[src/rtl/fetch_unit_pkg.sv]
// ---------------------------------------------------------------------------
// fetch_unit_pkg
//   Shared definitions for the 16-bit accumulator processor front end.
//   Contents: FSM state encodings and the state enum, instruction field bit
//   positions, and the default reset PC.
// ---------------------------------------------------------------------------
package fetch_unit_pkg;

   // Raw state encodings, also used for the enum so that debug dumps and
   // state_dbg values are stable across revisions.
   localparam logic [1:0] ST_IDLE  = 2'd0;
   localparam logic [1:0] ST_FETCH = 2'd1;
   localparam logic [1:0] ST_DONE  = 2'd2;

   typedef enum logic [1:0] {
      S_IDLE  = ST_IDLE,
      S_FETCH = ST_FETCH,
      S_DONE  = ST_DONE
   } state_t;

   // Instruction field positions (16-bit instruction word).
   localparam int OPC_HI  = 15;
   localparam int OPC_LO  = 12;
   localparam int RSEL_HI = 11;
   localparam int RSEL_LO = 8;
   localparam int FUNC_HI = 3;
   localparam int FUNC_LO = 0;
   localparam int IMM_HI  = 11;
   localparam int IMM_LO  = 0;

   localparam logic [15:0] RESET_PC_DEF = 16'h0000;

endpackage

[src/rtl/fetch_timeout_ctr.sv]
// ---------------------------------------------------------------------------
// fetch_timeout_ctr
//   Wait-cycle counter for an outstanding instruction fetch.
//   Ports:
//     clk, rst_n : clock, asynchronous active-low reset
//     clr        : synchronous clear (start of a new fetch)
//     en         : count one cycle without mem_ready
//     last       : high when one more counted cycle reaches LIMIT, i.e. the
//                  current cycle is the final one allowed; never high when
//                  LIMIT is 0 (timeout disabled)
// ---------------------------------------------------------------------------
module fetch_timeout_ctr #(
   parameter int LIMIT = 15
) (
   input  logic clk,
   input  logic rst_n,
   input  logic clr,
   input  logic en,
   output logic last
);

   localparam int CW = (LIMIT > 0) ? $clog2(LIMIT + 1) : 1;

   logic [CW-1:0] count;

   always_ff @(posedge clk or negedge rst_n) begin
      if (!rst_n) begin
         count <= '0;
      end else if (clr) begin
         count <= '0;
      end else if (en) begin
         count <= count + CW'(1);
      end
   end

   assign last = (LIMIT != 0) && (count == CW'(LIMIT - 1));

endmodule

[src/rtl/fetch_unit.sv]
// ---------------------------------------------------------------------------
// fetch_unit
//   Instruction fetch stage: owns the PC and IR, runs a req/ready read to
//   instruction memory and presents decoded fields to Control_Unit.
//
//   Handshake: mem_req and mem_addr are held stable from the first FETCH cycle
//   until a cycle in which mem_ready is sampled high at the rising edge; that
//   edge completes the transfer. mem_ready/mem_rdata are ignored outside FETCH.
//
//   Ports:
//     CLK, Reset            : clock, asynchronous active-low reset
//     fetch_req             : start a fetch at the current PC (IDLE/DONE)
//     jump_en, jump_target  : PC redirect
//     mem_req, mem_addr     : read request / address to instruction memory
//     mem_ready, mem_rdata  : memory response
//     Opcode, Rsel, Func,
//     Imm12                 : combinational slices of IR
//     pc_out                : current PC
//     fetch_done            : one-cycle pulse after IR is updated
//     instr_valid           : IR holds a fetched, non-discarded instruction
//     fetch_err             : sticky timeout flag, cleared by the next fetch
//     busy                  : FSM is in FETCH
//     state_dbg             : raw FSM state for observation
// ---------------------------------------------------------------------------
module fetch_unit
   import fetch_unit_pkg::*;
#(
   parameter int                ADDR_W   = 16,
   parameter int                DATA_W   = 16,
   parameter logic [ADDR_W-1:0] RESET_PC = ADDR_W'(RESET_PC_DEF),
   parameter int                PC_INC   = 2,
   parameter int                TIMEOUT  = 15
) (
   input  logic              CLK,
   input  logic              Reset,
   input  logic              fetch_req,
   input  logic              jump_en,
   input  logic [ADDR_W-1:0] jump_target,
   output logic              mem_req,
   output logic [ADDR_W-1:0] mem_addr,
   input  logic              mem_ready,
   input  logic [DATA_W-1:0] mem_rdata,
   output logic [3:0]        Opcode,
   output logic [3:0]        Func,
   output logic [3:0]        Rsel,
   output logic [11:0]       Imm12,
   output logic [ADDR_W-1:0] pc_out,
   output logic              fetch_done,
   output logic              instr_valid,
   output logic              fetch_err,
   output logic              busy,
   output logic [1:0]        state_dbg
);

   state_t            state, state_nxt;
   logic [ADDR_W-1:0] pc;
   logic [DATA_W-1:0] ir;
   logic              pend;
   logic [ADDR_W-1:0] pend_tgt;

   // FSM decisions for the current cycle.
   logic start;       // fetch accepted from IDLE/DONE
   logic take_word;   // transfer completes, word kept
   logic discard;     // transfer completes, word dropped due to a jump
   logic timeout;     // wait budget exhausted
   logic cnt_en;
   logic ctr_last;

   // A jump seen in the same cycle as completion/timeout is the most recent
   // one, so it takes priority over a previously latched target.
   logic              have_jump;
   logic [ADDR_W-1:0] redirect;

   assign have_jump = jump_en | pend;
   assign redirect  = jump_en ? jump_target : pend_tgt;

   fetch_timeout_ctr #(
      .LIMIT (TIMEOUT)
   ) u_timeout_ctr (
      .clk   (CLK),
      .rst_n (Reset),
      .clr   (start),
      .en    (cnt_en),
      .last  (ctr_last)
   );

   // State register.
   always_ff @(posedge CLK or negedge Reset) begin
      if (!Reset) begin
         state <= S_IDLE;
      end else begin
         state <= state_nxt;
      end
   end

   // Next state and per-cycle decisions.
   always_comb begin
      state_nxt = state;
      mem_req   = 1'b0;
      start     = 1'b0;
      take_word = 1'b0;
      discard   = 1'b0;
      timeout   = 1'b0;
      cnt_en    = 1'b0;
      case (state)
         S_IDLE, S_DONE: begin
            if (fetch_req) begin
               state_nxt = S_FETCH;
               start     = 1'b1;
            end else begin
               state_nxt = S_IDLE;
            end
         end
         S_FETCH: begin
            mem_req = 1'b1;
            if (mem_ready) begin
               if (have_jump) begin
                  discard   = 1'b1;
                  state_nxt = S_IDLE;
               end else begin
                  take_word = 1'b1;
                  state_nxt = S_DONE;
               end
            end else if (ctr_last) begin
               timeout   = 1'b1;
               state_nxt = S_IDLE;
            end else begin
               cnt_en = 1'b1;
            end
         end
         default: state_nxt = S_IDLE;
      endcase
   end

   // PC, IR, pending-jump and status registers.
   always_ff @(posedge CLK or negedge Reset) begin
      if (!Reset) begin
         pc          <= RESET_PC;
         ir          <= '0;
         pend        <= 1'b0;
         pend_tgt    <= '0;
         instr_valid <= 1'b0;
         fetch_err   <= 1'b0;
      end else begin
         // Outside FETCH a jump moves the PC immediately, so a fetch accepted
         // on the same edge is issued at the new target.
         if (state != S_FETCH && jump_en) begin
            pc <= jump_target;
         end
         if (start) begin
            fetch_err <= 1'b0;
         end
         // Inside FETCH the address must stay stable; remember the jump.
         if (state == S_FETCH && jump_en) begin
            pend     <= 1'b1;
            pend_tgt <= jump_target;
         end
         if (take_word) begin
            ir          <= mem_rdata;
            pc          <= pc + ADDR_W'(PC_INC);
            instr_valid <= 1'b1;
         end
         if (discard) begin
            pc          <= redirect;
            pend        <= 1'b0;
            instr_valid <= 1'b0;
         end
         if (timeout) begin
            fetch_err   <= 1'b1;
            instr_valid <= 1'b0;
            pend        <= 1'b0;
            if (have_jump) begin
               pc <= redirect;
            end
         end
      end
   end

   assign mem_addr   = pc;
   assign pc_out     = pc;
   assign Opcode     = ir[OPC_HI:OPC_LO];
   assign Rsel       = ir[RSEL_HI:RSEL_LO];
   assign Func       = ir[FUNC_HI:FUNC_LO];
   assign Imm12      = ir[IMM_HI:IMM_LO];
   assign fetch_done = (state == S_DONE);
   assign busy       = (state == S_FETCH);
   assign state_dbg  = state;

endmodule

[config.mk]
export PLATFORM = ihp-sg13g2
export DESIGN_NAME = fetch_unit
export DESIGN_NICKNAME = d
export VERILOG_FILES = /design/src/rtl/fetch_unit_pkg.sv /design/src/rtl/fetch_timeout_ctr.sv /design/src/rtl/fetch_unit.sv
export SDC_FILE = /design/constraint.sdc
export NUM_CORES = 1
export LEC_CHECK = 0
export BUFFER_PORTS_ARGS = -buffer_cell sg13g2_buf_1
export CORE_MARGIN = 17
export CORE_UTILIZATION = 52
export CTS_CLUSTER_DIAMETER = 100
export DETAILED_ROUTE_END_ITERATION = 6
export GPL_TIMING_DRIVEN = 0
export PLACE_DENSITY_LB_ADDON = 0.15
export SLEW_MARGIN = 10
export SYNTH_ARGS = -nofsm -noshare
export SYNTH_HDL_FRONTEND = slang
export SYNTH_HIERARCHICAL = 1
export SYNTH_SLANG_ARGS = --single-unit
[constraint.sdc]
create_clock -name CLK -period 1.7 [get_ports CLK]
set_clock_uncertainty 0.1 [all_clocks]
set_input_delay 0.17 -clock CLK [delete_from_list [all_inputs] [get_ports CLK]]
set_output_delay 0.17 -clock CLK [all_outputs]
set_load 0.005 [all_outputs]
# Yosys cells after proc, flatten, opt, wreduce, memory -nomap -nowiden
# Cells that the tools add are included.
# totals
inputBits,37
reg_bits,57
wordCells,60
# classes
n_eq_ne,5
addsub,2
muxes,36
n_reduce_logical,8
bitwise_logic,1
# op_table
op,n
16-bit 2-to-1 mux,6
1-bit 2-to-1 mux,24
16-bit by 2-bit adder with 16-bit output (second input constant),1
4-bit 2-to-1 mux,2
2-bit 2-to-1 mux,3
3-bit nonzero test,2
4-bit by 1-bit adder with 4-bit output (second input constant),1
4-bit equality test (second input constant),1
2-bit one-hot mux with 2 select lines,1
2-bit nonzero test,2
3-bit by 2-bit != test with 1-bit output (second input constant),1
2-bit by 1-bit equality test with 1-bit output (second input constant),1
2-bit equality test (second input constant),1
1-bit logical AND,2
2-bit zero test,1
2-bit by 1-bit != test with 1-bit output (second input constant),1
2-bit OR reduction,1
1-bit OR,1

# Longest topological paths before layout
# Gate-level depths: netlist of run 1.
# depth
ltp_word,8
ltp_mapped,9
depth_no_buf,8

# Hierarchy
# Netlist of run 1, hierarchy kept.
# modules_own_cells
module,n_inst,seq_area_each_um2,cells_per_inst,area_each_um2
fetch_unit,1,2596.4,269,4800.5
fetch_timeout_ctr,1,196.0,17,330.2

# Worst setup path after synthesis of run 1
# No wires, ideal clock.
# synth_timing
path_type,register to register
start,register u_timeout_ctr.count[0]
end,"register pc[12], in the netlist mem_addr[12]"
slack_ns,0.474
path_stages_with_launch,8
arrival_time_ns,0.988
t_required_ns,1.462
period_less_slack_ns,1.226
cell_sequence,dfrbpq_1 inv_1 and4_1 nor2_1 nor4_1 buf_2 a221oi_1 a221oi_1
# synth_via
elab_chain_cells,5
# synth_lines
item,line_no,source
"start, declared",fetch_timeout_ctr.sv:24,logic [CW-1:0] count;
"start signal, assigned",fetch_timeout_ctr.sv:32,count <= count + CW'(1);
4-bit equality test,fetch_timeout_ctr.sv:36,assign last = (LIMIT != 0) && (count == CW'(LIMIT - 1));
net ctr_last,fetch_unit.sv:67,logic ctr_last;
1-bit 2-to-1 mux,fetch_unit.sv:124,end else if (ctr_last) begin
1-bit 2-to-1 mux,fetch_unit.sv:116,if (mem_ready) begin
1-bit 2-to-1 mux,fetch_unit.sv:105,case (state)
16-bit 2-to-1 mux,fetch_unit.sv:168,if (timeout) begin
"end signal, assigned",fetch_unit.sv:148,pc <= jump_target;
"end signal, assigned",fetch_unit.sv:164,pc <= redirect;
"end signal, assigned",fetch_unit.sv:173,pc <= redirect;
"end, declared",fetch_unit.sv:56,logic [ADDR_W-1:0] pc;
# The timed path passes the listed nets, and every way through them passes these cells.
# A chain may end at the register's enable or synchronous reset.

# Final worst setup path of run 1
# layout_timing
start,"register state[1], in the netlist state_dbg[1]"
end,"register pc[14], in the netlist mem_addr[14]"
# layout_via
elab_chain_cells,7
# layout_lines
item,line_no,source
"start, declared",fetch_unit.sv:55,"state_t state, state_nxt;"
"start signal, assigned",fetch_unit.sv:92,state <= state_nxt;
2-bit by 1-bit != test with 1-bit output,fetch_unit.sv:147,if (state != S_FETCH && jump_en) begin
1-bit logical AND,fetch_unit.sv:147,
16-bit 2-to-1 mux,fetch_unit.sv:147,
16-bit 2-to-1 mux,fetch_unit.sv:158,if (take_word) begin
16-bit 2-to-1 mux,fetch_unit.sv:163,if (discard) begin
16-bit 2-to-1 mux,fetch_unit.sv:172,if (have_jump) begin
16-bit 2-to-1 mux *,fetch_unit.sv:168,
"end signal, assigned",fetch_unit.sv:160,pc <= pc + ADDR_W'(PC_INC);
"end signal, assigned",fetch_unit.sv:164,
"end signal, assigned",fetch_unit.sv:173,
# Every way passes the cells marked *; elsewhere a longest branch is shown, timed or not.

==> results of run 1 <==
what timing repair did:
item	CTS	global route
endpoints found under the hold margin	38	0
endpoints found under the setup margin	25	16
setup buffers	1	0
pin swaps	0	1
hold buffers	33	0
gates resized for setup	3	5
Yosys cell counts, types with 6 or more instances:
library cell | n | area, sq um
a21oi_1 | 13 | 118
a221oi_1 | 10 | 145
a22oi_1 | 10 | 108
buf_1 | 29 | 210
dfrbpq_1 | 57 | 2790
inv_1 | 20 | 109
mux2_1 | 33 | 599
nand2_1 | 23 | 167
nand2b_1 | 6 | 54.4
nand4_1 | 6 | 65.3
nor2_1 | 19 | 138
nor3_1 | 6 | 54.4
o21ai_1 | 20 | 181
xor2_1 | 6 | 87.1
critical path, stage by stage, from the launching register on:
cell      delay [ns]
dfrbpq_1        0.19
nand2b_2        0.14
inv_4           0.03
buf_2           0.11
nand3_1         0.10
buf_4           0.10
buf_4           0.11
inv_4           0.05
buf_2           0.09
buf_2           0.13
nor2_1          0.08
a22oi_1         0.12
o21ai_1         0.06
cell families (layout without fill, tap and decap cells):
family / after synthesis / count (layout) / synth area share [%]
mux: 33 / 33 / 11.7
buf+inv: 57 / 236 / 7.82
compound gates: 53 / 53 / 10.8
xor+xnor: 7 / 7 / 1.98
simple gates: 79 / 79 / 13.3
flops: 57 / 57 / 54.4
worst paths after layout:
check,endpoint,slack [ns]
min in group asynchronous,ir[8],0.17
min reg2reg,pend_tgt[9],0.19
max,mem_addr[14],0.16
min,fetch_err,0.02
max in group asynchronous,pend_tgt[5],0.76
max reg2reg,mem_addr[14],0.16
power by group through the flow:
stage | clock network, uW | logic, uW | registers [uW]
final | 1120 | 1050 | 2660
after global routing | 1200 | 1180 | 2700
after CTS | 1130 | 1050 | 2660
after detailed placement | 0 | 988 | 2680
after global placement | 0 | 943 | 2660
after floorplan | 0 | 524 | 2630
metal layers:
metal / up-vias / GRT usage [%]
Metal1: 1365 / -
Metal2: 1239 / 24.5
Metal3: 98 / 15.4
Metal4: 0 / 0.132
Metal5: - / 0
sequential cells by signal, indices dropped and copies added, names as in the netlist:
| signal | cells |
|---|---|
| mem_addr | 16 |
| pend | 1 |
| fetch_err | 1 |
| pend_tgt | 16 |
| ir | 16 |
| u_timeout_ctr/count | 4 |
| state_dbg | 2 |
| instr_valid | 1 |
per-stage QoR:
| step | utilization, % | setup WS (ns) | power, uW | area (sq um) |
|---|---|---|---|---|
| 2_1_floorplan | - | 0.474 | 3160 | 5130 |
| 5_1_grt | 75.1 | 0.0430 | 5080 | 7020 |
| 4_1_cts | 74.8 | 0.0203 | 4840 | 6990 |
| 3_3_place_gp | 62.6 | -0.213 | 3610 | 5850 |
| 3_5_place_dp | 64.3 | -0.175 | 3670 | 6010 |
| 6_report | 75.1 | 0.159 | 4830 | 7020 |
final cells by class:
type,instances,area [sq um]
Sequential cell,57,2790
Fill cell,407,2330
Multi-Input combinational cell,172,1950
Timing Repair Buffer,155,1440
Clock buffer,17,392
Buffer,35,270
Inverter,22,131
Clock inverter,7,38.1
==> results, run 1 <==
- The run finished, with violations left.
- The final reports fail on fanout limit.
- For this design the top-level I/O count stands at 100.
- For the final routed database, the setup TNS stands at 0 ns.
- The H-tree was split into 4 levels.
- The clock tree root buffer cell is buf_4.
- The initial antenna violation count came to 0.
- The startpoint identified for the worst hold timing path is mem_ready.
- The number of iterations in the first detailed-routing pass is 4.
- Max-cap violations in this run came to 0.
- The classification of the worst-slack hold path is input pin to flip-flop.
- The via count of the first global-routing pass is 2,848.
- The total setup violations reported at the end of the flow is 0.
- The worst setup path is launched from a flip-flop.
- Measured against its own limit, the worst slew margin works out to 82.3%.
- The worst hold path passes through 4 cells.
- The internal power of the cells is 3720 uW.
- The worst setup path is captured at a flip-flop.
- The post-synthesis sequential element count is 57.
- The number of antenna repair diodes is 0.
- The most frequent standard cell in the layout excluding fill and tap cells is buf_1.
- Dividing the detail-routed wire length by the instance count gives 26.0 microns.
- Tracing the worst setup path back leads to its startpoint at state_dbg[1].
- On the final layout, the worst hold slack is 0.0233 ns.
- The cell area that synthesis handed to floorplanning was 5130 sq um.
- The tap cell count is 0.
- After synthesis, the mean cell area works out to 17.9 sq um.
- The maximum number of pins on one net before global-route repair is 17.
- Summed over all nets, the switching power comes to 1110 uW.
- VDD sags by at most 11.8 mV.
- TritonCTS built the clock tree.
- The number of pins with negative max-slew slack in the final report is 0.
- The first global-routing pass estimated 19.1 mm of wire.
- The count of input and output buffers is 99.
- The post-route antenna net violation count is 0.
- The startpoint of the worst-slack reg-to-reg timing path is state_dbg[1].
- The uppermost layer routed is Metal4.
- The maximum fanout count along the critical path is 8.
- The number of cells on the worst reg-to-reg path is 12.
- At the later pin of the worst-skew pair, clock insertion delay measures 0.33 ns.
- The cell leakage power is 0.197 uW.
- The final instance count without filler cells is 465.
- Cells with a size suffix above 1 make up 7.53% of the layout.
- Counting every net in the synthesized netlist gives 323.
- Combinational cells account for 21.7% of the total power.
- In this run the power density over the cells is 688 nW/um^2.
- Buffers inserted during clock tree synthesis total 17.
- The power share of the clock group is 23.2%.
- Measured along the x axis, the die boundary spans 133 microns.
- In this run the core area contains 25 standard-cell rows.
- The wire length on Metal3 is 5.32 mm.
- Setup repair after global routing left no endpoint under its margin.
- Once detailed placement completed, the half-perimeter wirelength came to 8.89 mm.
- The slew at the pin closest to its max-slew limit is 0.444 ns.
- Relative to the synthesized area, the layout overhead comes to 36.7%.
- For the worst setup path, the data required time is 1.80 ns.
- The routed design uses 633 microns of Metal4 wire.
- The floorplan step defined a core boundary enclosing 9340 sq um.
- The mean number of vias per cell is 5.81.
- The starting density of the core is 54.9%.
- For this run, the post-layout net count is 497.
- The count of clock tree sinks is 57.
- The worst path uses 90.7% of the clock period.
- During synthesis, Yosys emitted a total of 4 warnings.
- Summed over all layers, the routed wires come to 12.1 mm.
- The number of different library cells used by synthesis comes to 27.
- The cell count after synthesis came out at 286.
- The clock passes through at most 2 buffers.
- For this run the aggregate overflow at the end of global routing stands at 0.
- The sequential area share after synthesis is 54.4%.
- Leaving out fill and tap cells, the most frequent cells in the layout are buf_1 (145), dfrbpq_1 (57), mux2_1 (33), dlygate4sd3_1 (33), inv_1 (27).
- The y dimension of the die is 133 microns.
- The final hold violation count is 0.
- The clock-pin slew on the worst setup and hold paths is 0.03 ns.
- The Metal2 wire length is 6.12 mm.
- The routability-driven placement congestion ratio is 0.518.
- The flip-flop cell with the highest count after synthesis is dfrbpq_1.
- Of the total power, the share spent switching nets is 23.0%.
- The number of cells after detailed placement is 407.
- The total number of vias is 2,702.
- The final routed DRC violation total is 0.
- The first routing iteration left 136 violations.
- The number of max-fanout violations in the final report came to 1.
- STA puts the critical path data arrival time at 1.64 ns.
- Global routing used 9.72% of the available tracks.
- Sequential cells account for 55.2% of the total power.
- The critical path is of the flip-flop to flip-flop type.
- The die covers 17,800 sq um.
- The final period demand of the worst path is 1.54 ns.
- The timing-limited maximum frequency is 649 MHz.
Power figures use the tool's default switching activity.
==> run 2: changes to the inputs <==
- ABC_AREA: default -> 1
- CELL_PAD_IN_SITES_DETAIL_PLACEMENT: default -> 2
- CELL_PAD_IN_SITES_GLOBAL_PLACEMENT: default -> 2
- CORE_UTILIZATION: 52 -> 33
==> run 2 against run 1 <==
  * Critical endpoint is now ir[12]
  * Largest cell class unchanged
  * Sequential share of layout area decreased by 1.7 points
  * Sequential cell count unchanged
  * Setup slack got worse by 0.018 ns
  * First-iteration DRC count decreased by 10%
  * Core utilization decreased by 28 points
  * Non-clock buffer count increased by 21
  * Clock-buffer cell count unchanged
  * The flow still finishes with violations (fanout limit)
  * Cell count increased by 15%
  * Largest power group unchanged
  * Via count increased by 7.7%
  * Clock power about the same
==> results, run 2 <==
- The floorplan die area is 25,900 sq um.
- The area share of the largest cell type after synthesis is 52.5%.
- The worst hold path begins at mem_ready.
- The timing-limited maximum frequency is 641 MHz.
- The category of the most critical setup path is flip-flop to flip-flop.
- The analysis attributes to cell leakage a power of 0.558 uW.
- Of the synthesized area, sequential elements account for 52.5%.
- The post-route antenna net violation count is 0.
- At the end of the flow the core is filled with cells to 46.7%.
- The number of nets in the synthesized netlist is 373.
- The startpoint of the worst-slack reg-to-reg timing path is state_dbg[0].
- Counting along the longest clock path gives a buffer depth of 2.
- Counting instances in the post-synthesis netlist gives the leading cell types as dfrbpq_1 (57), nand2_1 (53), inv_1 (37).
- The routed length per placed instance is 28.9 microns.
- Headroom to the max-slew limit came out at 89.3%.
- The cell sitting at the root of the clock tree is a buf_4.
- The final period demand of the worst path is 1.56 ns.
- The final standard cell area without fillers is 7350 sq um.
- Entering global routing, the biggest net connects 17 pins.
- The most critical setup path has its endpoint at ir[12].
- The required time reported for the critical path endpoint is 1.82 ns.
- The most frequent standard cell in the layout excluding fill and tap cells is buf_1.
- Overall power consumption after layout is estimated at 5050 uW.
- The gate count after technology mapping is 336.
- The total power density per cell area is 687 nW/um^2.
- The most numerous cell in the Yosys netlist is dfrbpq_1.
- Setup repair after global routing could not meet its margin everywhere.
- The tool flagged a number of max-cap violations equal to 0.
- The element type at the critical path end is a flip-flop.
- The clock network latency to the later pin of the worst-skew pair is 0.33 ns.
- The final routed DRC violation total is 0.
- The final reports fail on fanout limit.
- The worst hold path stage count is 4.
- The number of distinct library cells after synthesis is 25.
- The number of filler instances in the final layout is 1,033.
- The flow ran to the end, but the final reports show violations.
- The number of pins with negative max-slew slack in the final report is 0.
- The worst setup path is launched from a flip-flop.
- The count of boundary I/O pins is 100.
- The chip width is 161 microns.
- Relative to the synthesized area, the layout overhead comes to 38.3%.
- During tapcell insertion the tool placed 0 well taps.
- The wire length of the first global-routing pass is 24.0 mm.
- The largest area contributor in the netlist is dfrbpq_1.
- The mean number of vias per cell is 5.44.
- Clock tree synthesis inserted a total of 17 buffers.
- The starting density of the core is 33.7%.
- In this run the worst setup path begins at state_dbg[0].
- The initialized floorplan defines 33 standard-cell rows.
- The number of max-fanout violations in the final report was 1.
- In the layout the commonest cells are buf_1 (168), dfrbpq_1 (54), nand2_1 (53), inv_1 (44), dlygate4sd3_1 (33).
- The DRC marker count from the first detailed-route iteration is 122.
- Along the worst path, the maximum fanout reaches 8.
- The flip-flop cell with the highest count after synthesis is dfrbpq_1.
- The maximum level of the CTS H-tree is 4.
- The total wirelength of the detailed-routed design is 15.5 mm.
- The multi-input combinational cell area is 2050 sq um.
- The count of input and output buffers is 99.
- The worst ir drop on vdd is 9.87 mV.
- The global-route usage over all layers is 8.36%.
- The post-synthesis cell area is 5310 sq um.
- Averaged over all synthesized cells, the footprint is 15.8 sq um.
- The Yosys warning count is 4.
- The classification of the worst-slack hold path is input pin to flip-flop.
- The placed wire-length estimate after detailed placement is 11.5 mm.
- From bottom edge to top edge, the die measures 161 microns.
- The reg-to-reg endpoint is ir[12].
- The first detailed-routing pass ran for 4 iterations.
- Global routing finished with a remaining overflow of 0.
- The signal arrival time at the worst endpoint is 1.68 ns.
- The total setup violations reported at the end of the flow is 0.
- The final hold violation count is 0.
- The number of antenna diodes in the final layout is 0.
- The layout cell share with drive strength beyond 1 is 8.60%.
- The core outline area is 15,700 sq um.
- The clock tree from TritonCTS is done.
- Counting cells, the worst reg-to-reg path comes to 9.
- In this run the register-to-register setup slack is 0.14 ns.
- The sequential cells in the finished layout cover a total of 2800 sq um.
- In this run the cell area measured after placement is 6190 sq um.
- The routability-driven placement congestion ratio is 0.528.
- The clock net in this run drives a total of 57 sinks.
- Of the available clock period, the critical path in the final layout requires 91.7%.
- The total number of vias is 2,911.
- The via count of the first global-routing pass is 3,249.
- The slew at the pin closest to its max-slew limit is 0.269 ns.
- The final layout contains 567 nets.
- By area the synthesized netlist is led by dfrbpq_1 (53%), mux2_1 (7.9%), nand2_1 (7.2%).
- The synthesized design contains 57 register bits.
- The initial antenna violation count is 0.
- The clock-pin slew on the worst setup and hold paths is 0.03 ns.
run 2: cells by family after synthesis:
| kind of cell | synth area share (%) |
|---|---|
| buf+inv | 9.22 |
| simple gates | 18.9 |
| xor+xnor | 1.09 |
| flops | 52.5 |
| mux | 7.85 |
| compound gates | 10.4 |
run 2: worst max-delay path: stages, from the launching register on:
cell and delay, ns:
dfrbpq_1 0.19, inv_1 0.06, nor2_2 0.11, inv_1 0.10, nor3_2 0.13, buf_4 0.14
buf_2 0.15, buf_2 0.14, buf_2 0.15, mux2_1 0.18
run 2: through the flow:
step	setup WS (ns)	setup TNS, ns	hold WS (ns)	cells
3_3_place_gp	-0.322	-17.88	0.179	435
5_1_grt	-0.0274	-0.0322	0.0445	535
2_1_floorplan	0.265	0	0.166	336
3_5_place_dp	-0.415	-8.51	0.179	457
6_report	0.140	0	0.0332	535
4_1_cts	0.0114	0	0.0271	523
run 2: timing repair:
item | CTS | global route
pin swaps | 6 | 11
hold buffers | 33 | 0
setup buffers | 9 | 12
gates resized for setup | 8 | 4
endpoints found under the hold margin | 44 | 0
endpoints found under the setup margin | 33 | 19
run 2: layout make-up:
class,instances,share of cell area (%)
Clock inverter,7,0.518
Buffer,36,3.73
Sequential cell,57,38.1
Inverter,39,2.94
Timing Repair Buffer,175,21.6
Clock buffer,17,5.33
Multi-Input combinational cell,204,27.8
run 2: power breakdown:
part	switching [uW]	internal [uW]
Combinational	601	618
Clock	421	720
Sequential	229	2460
run 2: routing by layer:
layer   part of all wire, %  GRT usage [%]  wire (microns)  vias up
Metal3                   42           12.7            6540       19
Metal4                  1.4              0             210        0
Metal2                   56           21.9            8730     1367
Metal1                    -              -               -     1525
Metal5                    0              0               0        -
run 2: worst min-delay path by stage:
stage                    to  slack, ns
6_report       state_dbg[0]       0.03
5_1_grt           fetch_err       0.04
4_1_cts        state_dbg[0]       0.03
3_5_place_dp   pend_tgt[11]       0.18
3_3_place_gp   pend_tgt[11]       0.18
2_1_floorplan     fetch_err       0.17
